File: src/rtl/fetch_unit.sv
// fetch_unit: instruction fetch stage. Owns the program counter, issues word
// reads over a req/ack handshake, buffers returned words in a small prefetch
// FIFO and presents the head to the decoder. Taken branches flush the buffer
// and redirect fetch; a read already in flight is drained and its data dropped.
// Build option FETCH_PREFETCH_EN: two-entry prefetch buffer (back-to-back
// requests). Left undefined, the buffer holds a single entry.
module fetch_unit #(
    parameter logic [31:0] RESET_PC = 32'h0000_0000
) (
    input  logic        clk,
    input  logic        reset,
    output logic        imem_req,
    output logic [31:0] imem_addr,
    input  logic        imem_ack,
    input  logic [31:0] imem_rdata,
    input  logic        stall,
    input  logic        PCSource,
    input  logic [23:0] inm,
    output logic [31:0] instruction,
    output logic        instr_valid,
    output logic [31:0] pc_out,
    output logic [1:0]  dbg_state
);

`ifdef FETCH_PREFETCH_EN
    localparam int DEPTH = 2;
`else
    localparam int DEPTH = 1;
`endif
    localparam logic [1:0] DEPTH_CNT = 2'(DEPTH);

    // Memory handshake: imem_req rises together with a valid imem_addr and both
    // stay constant until imem_ack is seen high at a clock edge; that edge
    // completes the read and imem_rdata is captured in the same cycle. imem_ack
    // is ignored whenever imem_req is low.
    typedef enum logic [1:0] {
        S_IDLE  = 2'd0,
        S_WAIT  = 2'd1,
        S_DRAIN = 2'd2
    } state_t;

    state_t      r_state;
    logic        r_imem_req;
    logic [31:0] r_imem_addr;
    logic [31:0] r_fetch_pc;
    logic [31:0] r_last_pc;
    logic [31:0] r_buf_pc   [DEPTH];
    logic [31:0] r_buf_word [DEPTH];
    logic [1:0]  r_count;

    logic        w_ack;
    logic        w_push;
    logic        w_pop;
    logic        w_space;
    logic [1:0]  w_occ_next;
    logic [1:0]  w_wr_idx;
    logic [31:0] w_target;
    logic [31:0] w_next_pc;

    // A redirect overrides both push and pop in the same cycle.
    assign w_ack      = imem_ack & r_imem_req;
    assign w_push     = (r_state == S_WAIT) & w_ack & ~PCSource;
    assign w_pop      = instr_valid & ~stall & ~PCSource;
    assign w_occ_next = r_count + {1'b0, w_push} - {1'b0, w_pop};
    assign w_space    = (w_occ_next < DEPTH_CNT);
    assign w_wr_idx   = r_count - {1'b0, w_pop};
    assign w_next_pc  = r_fetch_pc + 32'd4;
    assign w_target   = r_last_pc + 32'd8 + {{6{inm[23]}}, inm, 2'b00};

    assign imem_req    = r_imem_req;
    assign imem_addr   = r_imem_addr;
    assign instruction = r_buf_word[0];
    assign pc_out      = r_buf_pc[0];
    assign instr_valid = (r_count != 2'd0);
    assign dbg_state   = r_state;

    // Fetch FSM: request sequencing, fetch pc and redirect/drain handling.
    always_ff @(posedge clk or posedge reset) begin
        if (reset) begin
            r_state     <= S_IDLE;
            r_imem_req  <= 1'b0;
            r_imem_addr <= 32'd0;
            r_fetch_pc  <= RESET_PC;
        end else begin
            case (r_state)
                S_IDLE: begin
                    if (PCSource) begin
                        r_fetch_pc  <= w_target;
                        r_imem_addr <= w_target;
                        r_imem_req  <= 1'b1;
                        r_state     <= S_WAIT;
                    end else if (w_space) begin
                        r_imem_addr <= r_fetch_pc;
                        r_imem_req  <= 1'b1;
                        r_state     <= S_WAIT;
                    end
                end
                S_WAIT: begin
                    if (PCSource) begin
                        r_fetch_pc <= w_target;
                        if (w_ack) begin
                            // Returned word belongs to the old path: drop it.
                            r_imem_addr <= w_target;
                        end else begin
                            // Request must stay stable until acked.
                            r_state <= S_DRAIN;
                        end
                    end else if (w_ack) begin
                        r_fetch_pc <= w_next_pc;
                        if (w_space) begin
                            r_imem_addr <= w_next_pc;
                        end else begin
                            r_imem_req <= 1'b0;
                            r_state    <= S_IDLE;
                        end
                    end
                end
                S_DRAIN: begin
                    if (PCSource) begin
                        r_fetch_pc <= w_target;
                    end
                    if (w_ack) begin
                        r_imem_addr <= PCSource ? w_target : r_fetch_pc;
                        r_state     <= S_WAIT;
                    end
                end
                default: begin
                    r_imem_req <= 1'b0;
                    r_state    <= S_IDLE;
                end
            endcase
        end
    end

    // Prefetch buffer: shift FIFO with the head at index 0, plus last popped pc.
    always_ff @(posedge clk or posedge reset) begin
        if (reset) begin
            r_count   <= 2'd0;
            r_last_pc <= RESET_PC - 32'd8;
            for (int i = 0; i < DEPTH; i++) begin
                r_buf_pc[i]   <= 32'd0;
                r_buf_word[i] <= 32'd0;
            end
        end else if (PCSource) begin
            r_count <= 2'd0;
        end else begin
            if (w_pop) begin
                r_last_pc <= r_buf_pc[0];
                for (int i = 0; i < DEPTH - 1; i++) begin
                    r_buf_pc[i]   <= r_buf_pc[i+1];
                    r_buf_word[i] <= r_buf_word[i+1];
                end
            end
            for (int i = 0; i < DEPTH; i++) begin
                if (w_push && (w_wr_idx == 2'(i))) begin
                    r_buf_pc[i]   <= r_fetch_pc;
                    r_buf_word[i] <= imem_rdata;
                end
            end
            r_count <= w_occ_next;
        end
    end

endmodule
File: config.mk
export PLATFORM = asap7
export DESIGN_NAME = fetch_unit
export DESIGN_NICKNAME = d
export VERILOG_FILES = /design/src/rtl/fetch_unit.sv
export SDC_FILE = /design/constraint.sdc
export NUM_CORES = 1
export LEC_CHECK = 0
export ABC_CLOCK_PERIOD_IN_PS = 1620
export BUFFER_PORTS_ARGS = -buffer_cell BUFx2_ASAP7_75t_R
export CORE_MARGIN = 1
export CORE_UTILIZATION = 50
export CORNER = TC
export DETAILED_ROUTE_END_ITERATION = 7
export HOLD_SLACK_MARGIN = 5.0
export PLACE_DENSITY = 0.74
export SYNTH_ARGS = -nofsm -noshare
export SYNTH_HDL_FRONTEND = slang
export SYNTH_SLANG_ARGS = --single-unit
File: constraint.sdc
# times in ps, capacitances in fF
create_clock -name clk -period 1620 [get_ports clk]
set_input_delay 162 -clock clk [delete_from_list [all_inputs] [get_ports clk]]
set_output_delay 162 -clock clk [all_outputs]
set_load 2 [all_outputs]
==> results of run 1 <==
[cells by family (layout without fill, tap and decap cells)]
family,count (synthesis),in the layout,share of synthesized area (%)
other cells,1,165,0.0256
compound gates,354,354,22.2
flops,165,165,36.6
xor+xnor,111,111,10.5
fa+ha+maj,6,6,0.503
simple gates,421,421,22.7
buf+inv,229,360,7.38
[placed cells by master, fill, tap and decap left out, types with 3 or more instances in the layout]
cell          count
AND2x2           69
AND3x1           19
AND4x1           16
AND5x1           36
AO21x1           77
AO32x1           10
AOI211x1          3
AOI21x1          22
AOI22x1           6
BUFx10           17
BUFx2           160
BUFx3             8
CKINVDCx6p67      3
DFFASRHQNx1     165
INVx1           157
MAJx2             5
NAND2x1         123
NAND3x1           3
NOR2x1           18
NOR3x1            4
OA211x2          44
OA21x2          155
OA22x2            3
OAI21x1          20
OAI22x1           3
OR2x2            50
OR3x1            66
OR4x1            14
OR5x1             3
TIEHIx1         165
XNOR2x1          15
XNOR2x2          64
XOR2x2           31
[critical path: stages, from the launching register on]
cell and delay, ps:
DFFASRHQNx1 100, INVx1 39, AND2x2 36, NAND2x1 20, OR3x1 32, OA211x2 47, OA22x2 95, OR3x1 56
OAI21x1 10, OR3x1 20
[through the flow]
stage | std cells | worst slack (ps) | total power, mW | instance area, um^2
after detailed placement | 1686 | 1027 | 0.840 | 189
after global routing | 1718 | 1121 | 0.984 | 196
after floorplan | 1451 | 782 | 0.748 | 178
after global placement | 1686 | 1031 | 0.834 | 189
final | 1718 | 1135 | 0.951 | 196
after CTS | 1718 | 1113 | 0.952 | 196
[power breakdown]
| group | leakage, nW | total (mW) | internal [mW] | switching [mW] |
|---|---|---|---|---|
| Sequential | 30.5 | 0.280 | 0.215 | 0.0654 |
| Clock | 7.76 | 0.111 | 0.0529 | 0.0585 |
| Combinational | 100 | 0.560 | 0.290 | 0.270 |
[routing by layer]
layer | GRT usage, % | vias up | wire [um]
M4 | 3.11 | 95 | 373
M5 | 2.03 | 2 | 102
M7 | 0 | - | 0
M6 | 0 | 0 | 0
M1 | - | 4740 | -
M2 | 25.3 | 7125 | 1390
M3 | 22.0 | 760 | 1880
[flip-flops by register name, indices dropped and copies added, names as in the netlist]
signal and flops:
r_fetch_pc 32, r_last_pc 32, pc_out 32, imem_addr 32, imem_req 1, r_count 2
dbg_state 2, instruction 32
[final cells by class]
cell class / instances / area (um^2)
Tap cell: 136 / 3.97
Fill cell: 1823 / 143
Tie cell: 165 / 7.22
Inverter: 159 / 7.01
Multi-Input combinational cell: 892 / 95.8
Timing Repair Buffer: 169 / 12.5
Clock buffer: 18 / 3.57
Sequential cell: 165 / 62.5
Clock inverter: 14 / 3.18
[how the worst min path moves through the flow]
stage / from / to / slack, ps / cells past startpoint
after CTS: imem_addr[26] / imem_addr[26] / 58 / 1
after detailed placement: imem_addr[4] / imem_addr[4] / 59 / 1
after global placement: imem_addr[26] / imem_addr[26] / 58 / 1
after global routing: imem_addr[26] / imem_addr[26] / 61 / 1
final: imem_addr[4] / imem_addr[4] / 58 / 1
after floorplan: imem_addr[20] / imem_addr[20] / 55 / 1
==> impl_metrics.tcl, run 1 <==
set metrics [dict create \
    peakVddDrop_mv 1.58 \
    crit_start "dbg_state[0]" \
    dieArea_um2 420 \
    clock-skew-final_ps 7.09 \
    ant_nets 0 \
    syn_to_final_growth_pct 14.5 \
    required_ps 1688 \
    synth-seq-cells 165 \
    routed-via-count 12722 \
    drc 0 \
    wl_per_cell_um 2.18 \
    period_share_pct 30.0 \
    ys_types 44 \
    grt_start_max_net_pins 85 \
    cts.sinks 165 \
    clkTransAtPathRegs_ps 20 \
    root_buffer "BUFx4" \
    whs_ps 58.2 \
    cap_violations 0 \
    drt_iter0_drc 401 \
    reg2reg_depth 9 \
    numCtsBuffers 17 \
    finalSetupViolCount 0 \
    cts_resized 0 \
    worstMarginPinSlew_ps 254 \
    synthArstFlopShare_pct 100 \
    r2r_start "dbg_state[0]" \
    grt_first_pass_wirelength_mm 5.81 \
    hp-class "reg2reg" \
    cts_hold_buf 0 \
    grt_usage_pct 10.7 \
    period_minus_slack_ps 485 \
    synth_top_area_cell "DFFASRHQNx1" \
    synth-main-ff-cell "DFFASRHQNx1" \
    cts_tree "built" \
    gp_congestion 0.588 \
    worstSetupEndpointType "register" \
    ys_top_cells_by_area "DFFASRHQNx1 37%, OA21x2 9.2%, NAND2x1 6.3%, XNOR2x2 6.0%, INVx1 4.0%" \
    p_per_area_nw_per_um2 4860 \
    cts_setup_buffers 0 \
    drtPass1Iterations 4 \
    slew_viol_final 0 \
    fin_tns_setup_ps 0 \
    grt_pass1_vias 11452 \
    nets 1631 \
    die_y_um 20.5 \
    r2r-end "imem_addr[25]" \
    rsz0062_at_grt "no" \
    worstSkewPairLatency_ps 89 \
    ys_top_cells_by_count "165 x DFFASRHQNx1, 158 x INVx1, 155 x OA21x2" \
    syn-cell-area_um2 171 \
    coreArea_um2 339 \
    synth_most_common_cell "DFFASRHQNx1" \
    status "finished clean" \
    yosys_warnings 1 \
    diodes 0 \
    fmax_mhz 2060 \
    crit_type "reg2reg" \
    start_util_pct 50.5 \
    fp-row-count 68 \
    arrival_ps 554 \
    r2r_slack_ps 1135 \
    cp_max_fo 40 \
    routed_wl_mm 3.75 \
    synth_top_area_share_pct 36.6 \
    grt-ovfl-total 0 \
    synth_seq_area_share_pct 36.6 \
    die_w_um 20.5 \
    setup.worst_path.end "imem_addr[25]" \
    leakage_nw 139 \
    final_util_pct 57.8 \
    cts_buffer_depth 2 \
    drive_above_1_share_pct 39.9 \
    finalHoldViolCount 0 \
    syn_inst 1287 \
    cts_max_level 4 \
    via_per_inst 7.41 \
    ios 161 \
    slew-limit-headroom_pct 20.6 \
    critPathLaunchType "register" \
    io_buffers 160 \
    syn_area_per_cell_um2 0.133 \
    hpwl_mm 2.76 \
]
Note: power is estimated with default switching activity, not from simulation.
==> run 2, diff against run 1 <==
ABC_AREA = 1   (was not set)
ABC_CLOCK_PERIOD_IN_PS = 440   (was 1620)
PLACE_DENSITY = 0.76   (was 0.74)
clock period = 440 ps   (was 1620 ps; I/O delays follow)
==> run 2 against run 1 <==
Clock skew fell by 0.45 ps. Global-route usage rose by 0.40 points. Clock-buffer cell count rose by 1. Critical path type unchanged. Setup slack got worse by 1100 ps. Register-to-register slack got worse by 1100 ps. Critical endpoint is now imem_addr[24]. Maximum frequency rose by 14%. Sequential power rose to 3.4 times the previous value. Power rose to 3.6 times the previous value. Sequential share of layout area fell by 1.1 points. Critical path depth rose by 5.
==> impl_metrics.tcl, run 2 <==
set metrics [dict create \
    hp-class "in2async" \
    wl_per_cell_um 2.01 \
    whs_ps 11.5 \
    slew-limit-headroom_pct 37.9 \
    finalHoldViolCount 0 \
    ys_top_cells_by_count "225 x INVx1, 190 x NOR2x1, 165 x DFFASRHQNx1" \
    root_buffer "BUFx4" \
    start_util_pct 50.6 \
    worstSetupEndpointType "register" \
    rsz0062_at_grt "no" \
    hpwl_mm 2.87 \
    synthArstFlopShare_pct 100 \
    synth_most_common_cell "INVx1" \
    clock-skew-final_ps 6.64 \
    status "finished clean" \
    syn-cell-area_um2 171 \
    cp_common_cell "OAI21x1" \
    cts_buffer_depth 2 \
    cts.sinks 165 \
    synth_top_area_share_pct 36.6 \
    grt_first_pass_wirelength_mm 5.91 \
    via_per_inst 6.72 \
    clkTransAtPathRegs_ps 18 \
    fp-row-count 68 \
    drive_above_1_share_pct 27.6 \
    die_y_um 20.5 \
    synth_top_area_cell "DFFASRHQNx1" \
    syn_inst 1351 \
    leakage_nw 137 \
    worstSkewPairLatency_ps 88 \
    ys_types 34 \
    final_common_cell "BUFx2" \
    fin_tns_setup_ps 0 \
    ant_nets 0 \
    crit_slowest_cell "DFFASRHQNx1" \
    die_w_um 20.5 \
    crit_path_max_incr_delay_ps 78 \
    fmax_mhz 2350 \
    critPathLaunchType "register" \
    slew_viol_final 0 \
    cp_cell_sequence "INVx3 -> NAND2x2 -> NOR2x1 -> INVx1 -> NAND2x1 -> OAI21x1 -> AND3x1 -> NOR2x1 -> AOI21x1 -> OAI21x1 -> NAND2x2 -> BUFx6f -> NAND2x1 -> OAI21x1" \
    diodes 0 \
    cp_max_fo 33 \
    gp_congestion 0.596 \
    cts_setup_buffers 0 \
    syn_to_final_growth_pct 18.7 \
    nFillCells 1849 \
    grt_usage_pct 11.1 \
    cts_tree "built" \
    peakVddDrop_mv 5.03 \
    worstMarginPinSlew_ps 199 \
    ys_top_cells_by_area "DFFASRHQNx1 37%, NOR2x1 9.7%, NAND2x1 8.2%, AOI21x1 8.0%, INVx1 5.8%" \
    routed_wl_mm 3.78 \
    routed-via-count 12634 \
    drtPass1Iterations 4 \
    drc 0 \
    grt-ovfl-total 0 \
    period_minus_slack_ps 426 \
    synth-seq-cells 165 \
    power_mw 3.40 \
    yosys_warnings 1 \
    p_per_area_nw_per_um2 16700 \
    io_buffers 160 \
    coreArea_um2 338 \
    grt_start_max_net_pins 68 \
    nets 1794 \
    cap_violations 0 \
    synth_seq_area_share_pct 36.6 \
    crit_type "reg2reg" \
    arrival_ps 489 \
    mostFrequentLayoutCells "227 x BUFx2, 222 x INVx1, 190 x NOR2x1" \
    finalSetupViolCount 0 \
    drt_iter0_drc 266 \
    cts_max_level 4 \
    dieArea_um2 420 \
    grt_pass1_vias 11736 \
    required_ps 503 \
    syn_area_per_cell_um2 0.127 \
    synth-main-ff-cell "DFFASRHQNx1" \
    ios 161 \
    period_share_pct 96.7 \
    numCtsBuffers 17 \
]
[run 2: cells by family (layout without fill, tap and decap cells)]
group	count (synthesis)	count (layout)	synth area share [%]
AND/OR/NAND/NOR	472	472	25.0
AO/OA/AOI/OAI	349	349	21.9
buffers and inverters	272	502	7.90
flip-flops	165	165	36.6
XOR/XNOR	85	85	7.98
adder cells (fa/ha/maj)	7	7	0.580
other	1	165	0.0256
[run 2: per-stage QoR]
stage	std cells	worst slack, ps	util [%]	cell area [um^2]
global placement	1782	29.5	56.9	192
global route	1881	0.948	60.0	203
detailed placement	1782	21.4	56.9	192
CTS	1881	19.6	60.0	203
floorplan	1515	45.3	-	178
finish	1881	14.3	60.0	203
[run 2: cell type report]
| cell class | count | area (um^2) | area share (%) |
|---|---|---|---|
| Tap cell | 136 | 3.97 | 1.95 |
| Tie cell | 165 | 7.22 | 3.56 |
| Clock buffer | 19 | 3.78 | 1.86 |
| Timing Repair Buffer | 243 | 18.5 | 9.10 |
| Multi-Input combinational cell | 913 | 94.9 | 46.8 |
| Clock inverter | 13 | 2.00 | 0.984 |
| Inverter | 227 | 10.1 | 4.96 |
| Sequential cell | 165 | 62.5 | 30.8 |
[run 2: critical path, delay by kind of cell, from the launching register on]
family,cells,cell delay (ps)
AND/OR/NAND/NOR,7,155
flip-flops,1,77
AO/OA/AOI/OAI,4,74
buffers and inverters,3,81
[run 2: routing by layer]
metal | wire (um) | GRT usage, % | up-vias
M5 | 127 | 2.36 | 2
M4 | 376 | 3.20 | 128
M1 | - | - | 4828
M7 | 0 | 0 | -
M6 | 0 | 0 | 0
M3 | 1910 | 23.5 | 712
M2 | 1370 | 25.2 | 6964
[run 2: power by group]
part	switching [mW]	leakage, nW	internal (mW)
combinational	1.19	101	0.852
sequential	0.208	28.9	0.755
clock	0.195	7.36	0.196
total	1.59	137	1.80
[run 2: what timing repair did]
action | CTS | global route
endpoints found under the hold margin | 82 | 0
resized for setup | 0 | 0
hold buffers | 67 | 0
[run 2: final timing paths]
| kind | from | end | slack (ps) | depth (start not counted) |
|---|---|---|---|---|
| max in group asynchronous | reset | r_last_pc[4] | 285 | 5 |
| worst max register to register | dbg_state[0] | imem_addr[24] | 14 | 14 |
| worst max-delay path | dbg_state[0] | imem_addr[24] | 14 | 14 |
| min in group clk | imem_rdata[27] | instruction[27] | 12 | 4 |
| worst min register to register | imem_req | imem_req | 56 | 1 |
| worst min-delay path | reset | instruction[11] | 11 | 4 |
==> run 3, diff against run 2 <==
ABC_CLOCK_PERIOD_IN_PS = 400   (was 440)
PLACE_DENSITY = 0.74   (was 0.76)
clock period = 400 ps   (was 440 ps; I/O delays follow)
==> run 3 against run 2 <==
First-iteration DRC count fell by 14%. Register-to-register slack lost 2 ps. Clock skew hardly changed. Clock-buffer cell count rose by 3. Critical path depth fell by 3. Routed wire length up 3.8%. Critical path type unchanged. Critical endpoint is now imem_addr[25].
==> impl_metrics.tcl, run 3 (synthesis results as in run 2) <==
set metrics [dict create \
    drive_above_1_share_pct 30.0 \
    swShare_pct 46.1 \
    seqPwrFrac_pct 27.3 \
    finalSetupViolCount 0 \
    die_y_um 20.5 \
    drc 0 \
    hp-class "in2reg" \
    clkPwrFrac_pct 10.9 \
    multi_input_area_um2 94.9 \
    wl_per_cell_um 2.02 \
    slew_viol_final 0 \
    routed_wl_mm 3.92 \
    numCtsBuffers 17 \
    cp_max_fo 18 \
    root_buffer "BUFx4" \
    p_sw_mw 1.76 \
    slew-limit-headroom_pct 57.1 \
    nets 1852 \
    via_per_inst 6.67 \
    critPathLaunchType "register" \
    placed_area_um2 194 \
    combPwrFrac_pct 61.8 \
    ant_nets 0 \
    rsz0062_at_grt "yes" \
    arrival_ps 467 \
    mostFrequentLayoutCells "263 x BUFx2, 222 x INVx1, 189 x NOR2x1" \
    status "finished clean" \
    cellInternalPower_mw 2.06 \
    ios 161 \
    power_mw 3.82 \
    fp-row-count 68 \
    grt_start_max_net_pins 52 \
    required_ps 479 \
    leakage_nw 143 \
    cts_buffer_depth 2 \
    grt_usage_pct 11.6 \
    cp_cell_sequence "NAND2x2 -> NOR2x1 -> NAND2x1 -> XNOR2x2 -> XOR2x2 -> AOI21x1 -> OAI21x1 -> NAND2x2 -> BUFx6f -> NAND2x1 -> OAI21x1" \
    grt-ovfl-total 0 \
    coreArea_um2 338 \
    hpwl_mm 2.97 \
    drt_iter0_drc 230 \
    worstSkewPairLatency_ps 89 \
    crit_slowest_cell "DFFASRHQNx1" \
    p_per_area_nw_per_um2 18500 \
    grt_first_pass_wirelength_mm 6.11 \
    dieArea_um2 420 \
    drtPass1Iterations 4 \
    crit_path_max_incr_delay_ps 81 \
    finalHoldViolCount 0 \
    cts_tree "built" \
    grt_pass1_vias 12110 \
    gp_congestion 0.582 \
    io_buffers 160 \
    cp_num_buf_inv 1 \
    period_share_pct 97.0 \
    final_common_cell "BUFx2" \
    crit_type "reg2reg" \
    cts_max_level 4 \
    peakVddDrop_mv 5.50 \
    nFillCells 1839 \
    diodes 0 \
    clkTransAtPathRegs_ps 17 \
    stdcell_area_um2 207 \
    routed-via-count 12931 \
    crit_family "simple AND/OR/NAND/NOR gates" \
    cap_violations 0 \
    period_minus_slack_ps 388 \
    clock-skew-final_ps 6.66 \
    fmax_mhz 2580 \
    cts.sinks 165 \
    final-seq-area_um2 62.5 \
    worstSetupEndpointType "register" \
    fin_tns_setup_ps 0 \
    start_util_pct 50.6 \
    worstMarginPinSlew_ps 137 \
    die_w_um 20.5 \
    syn_to_final_growth_pct 21.0 \
]
-- run 3: cell count changes in the layout (fill, tap and decap cells not counted), moves of 3 or more --
cell / previous run / this run
BUFx3: 9 / 30
INVx6: 3 / 0
BUFx2: 227 / 263
INVx5: 2 / 5
-- run 3: what timing repair did --
item | CTS | global route
resized for setup | 0 | 7
hold endpoints to repair | 76 | 9
hold buffers | 92 | 9
endpoints found under the setup margin | 0 | 26
setup buffers | 0 | 2
-- run 3: worst reg2reg max path, delay by kind of cell, from the launching register on --
family                    cells  stage delay, ps
AOI/OAI and AO/OA             3              64
buffers and inverters         1              34
xor gates and xnor gates      2              79
and+or+nand+nor               5             123
DFF                           1              81
-- run 3: cell type report --
cell class	count	share of cell area, %
multi-input cells	913	45.9
flip-flops and latches	165	30.2
repair buffers	301	11.2
inverters	227	4.86
tie cells	165	3.49
clock buffers	22	1.97
well taps	136	1.92
clock inverters	10	0.423
-- run 3: path summary, 6_finish.rpt --
kind	endpoint	slack, ps	depth (start not counted)	start
max in group asynchronous	r_last_pc[13]	274	6	reset
worst max-delay path	imem_addr[25]	12	11	dbg_state[1]
min in group asynchronous	r_fetch_pc[27]	20	5	reset
worst min register to register	imem_req	56	1	imem_req
worst max register to register	imem_addr[25]	12	11	dbg_state[1]
worst min-delay path	instruction[16]	12	4	imem_rdata[16]
-- run 3: power groups by stage --
| stage | clock network [mW] | logic [mW] | registers (mW) |
|---|---|---|---|
| floorplan | 0 | 1.89 | 1.02 |
| global placement | 0 | 2.26 | 1.05 |
| detailed placement | 0 | 2.28 | 1.05 |
| CTS | 0.420 | 2.34 | 1.04 |
| global route | 0.434 | 2.47 | 1.06 |
| finish | 0.416 | 2.36 | 1.04 |
-- run 3: per-stage QoR --
step | util (%) | setup WS [ps] | std cells | hold slack, ps
finish | 61.2 | 12.2 | 1939 | 12.1
global route | 61.2 | -1.50 | 1939 | 6.30
CTS | 60.9 | 2.33 | 1927 | 5.23
detailed placement | 57.4 | 2.74 | 1803 | 56.8
global placement | 57.4 | 10.3 | 1803 | 56.2
floorplan | - | 5.31 | 1515 | 50.7
-- run 3: layer usage --
metal  up-vias  wire [um]  GRT usage, %
M1        4943          -             -
M4         129        408          3.28
M2        7098       1400          26.1
M7           -          0             0
M6           0          0             0
M5           0        107          2.20
M3         761       2010          24.8
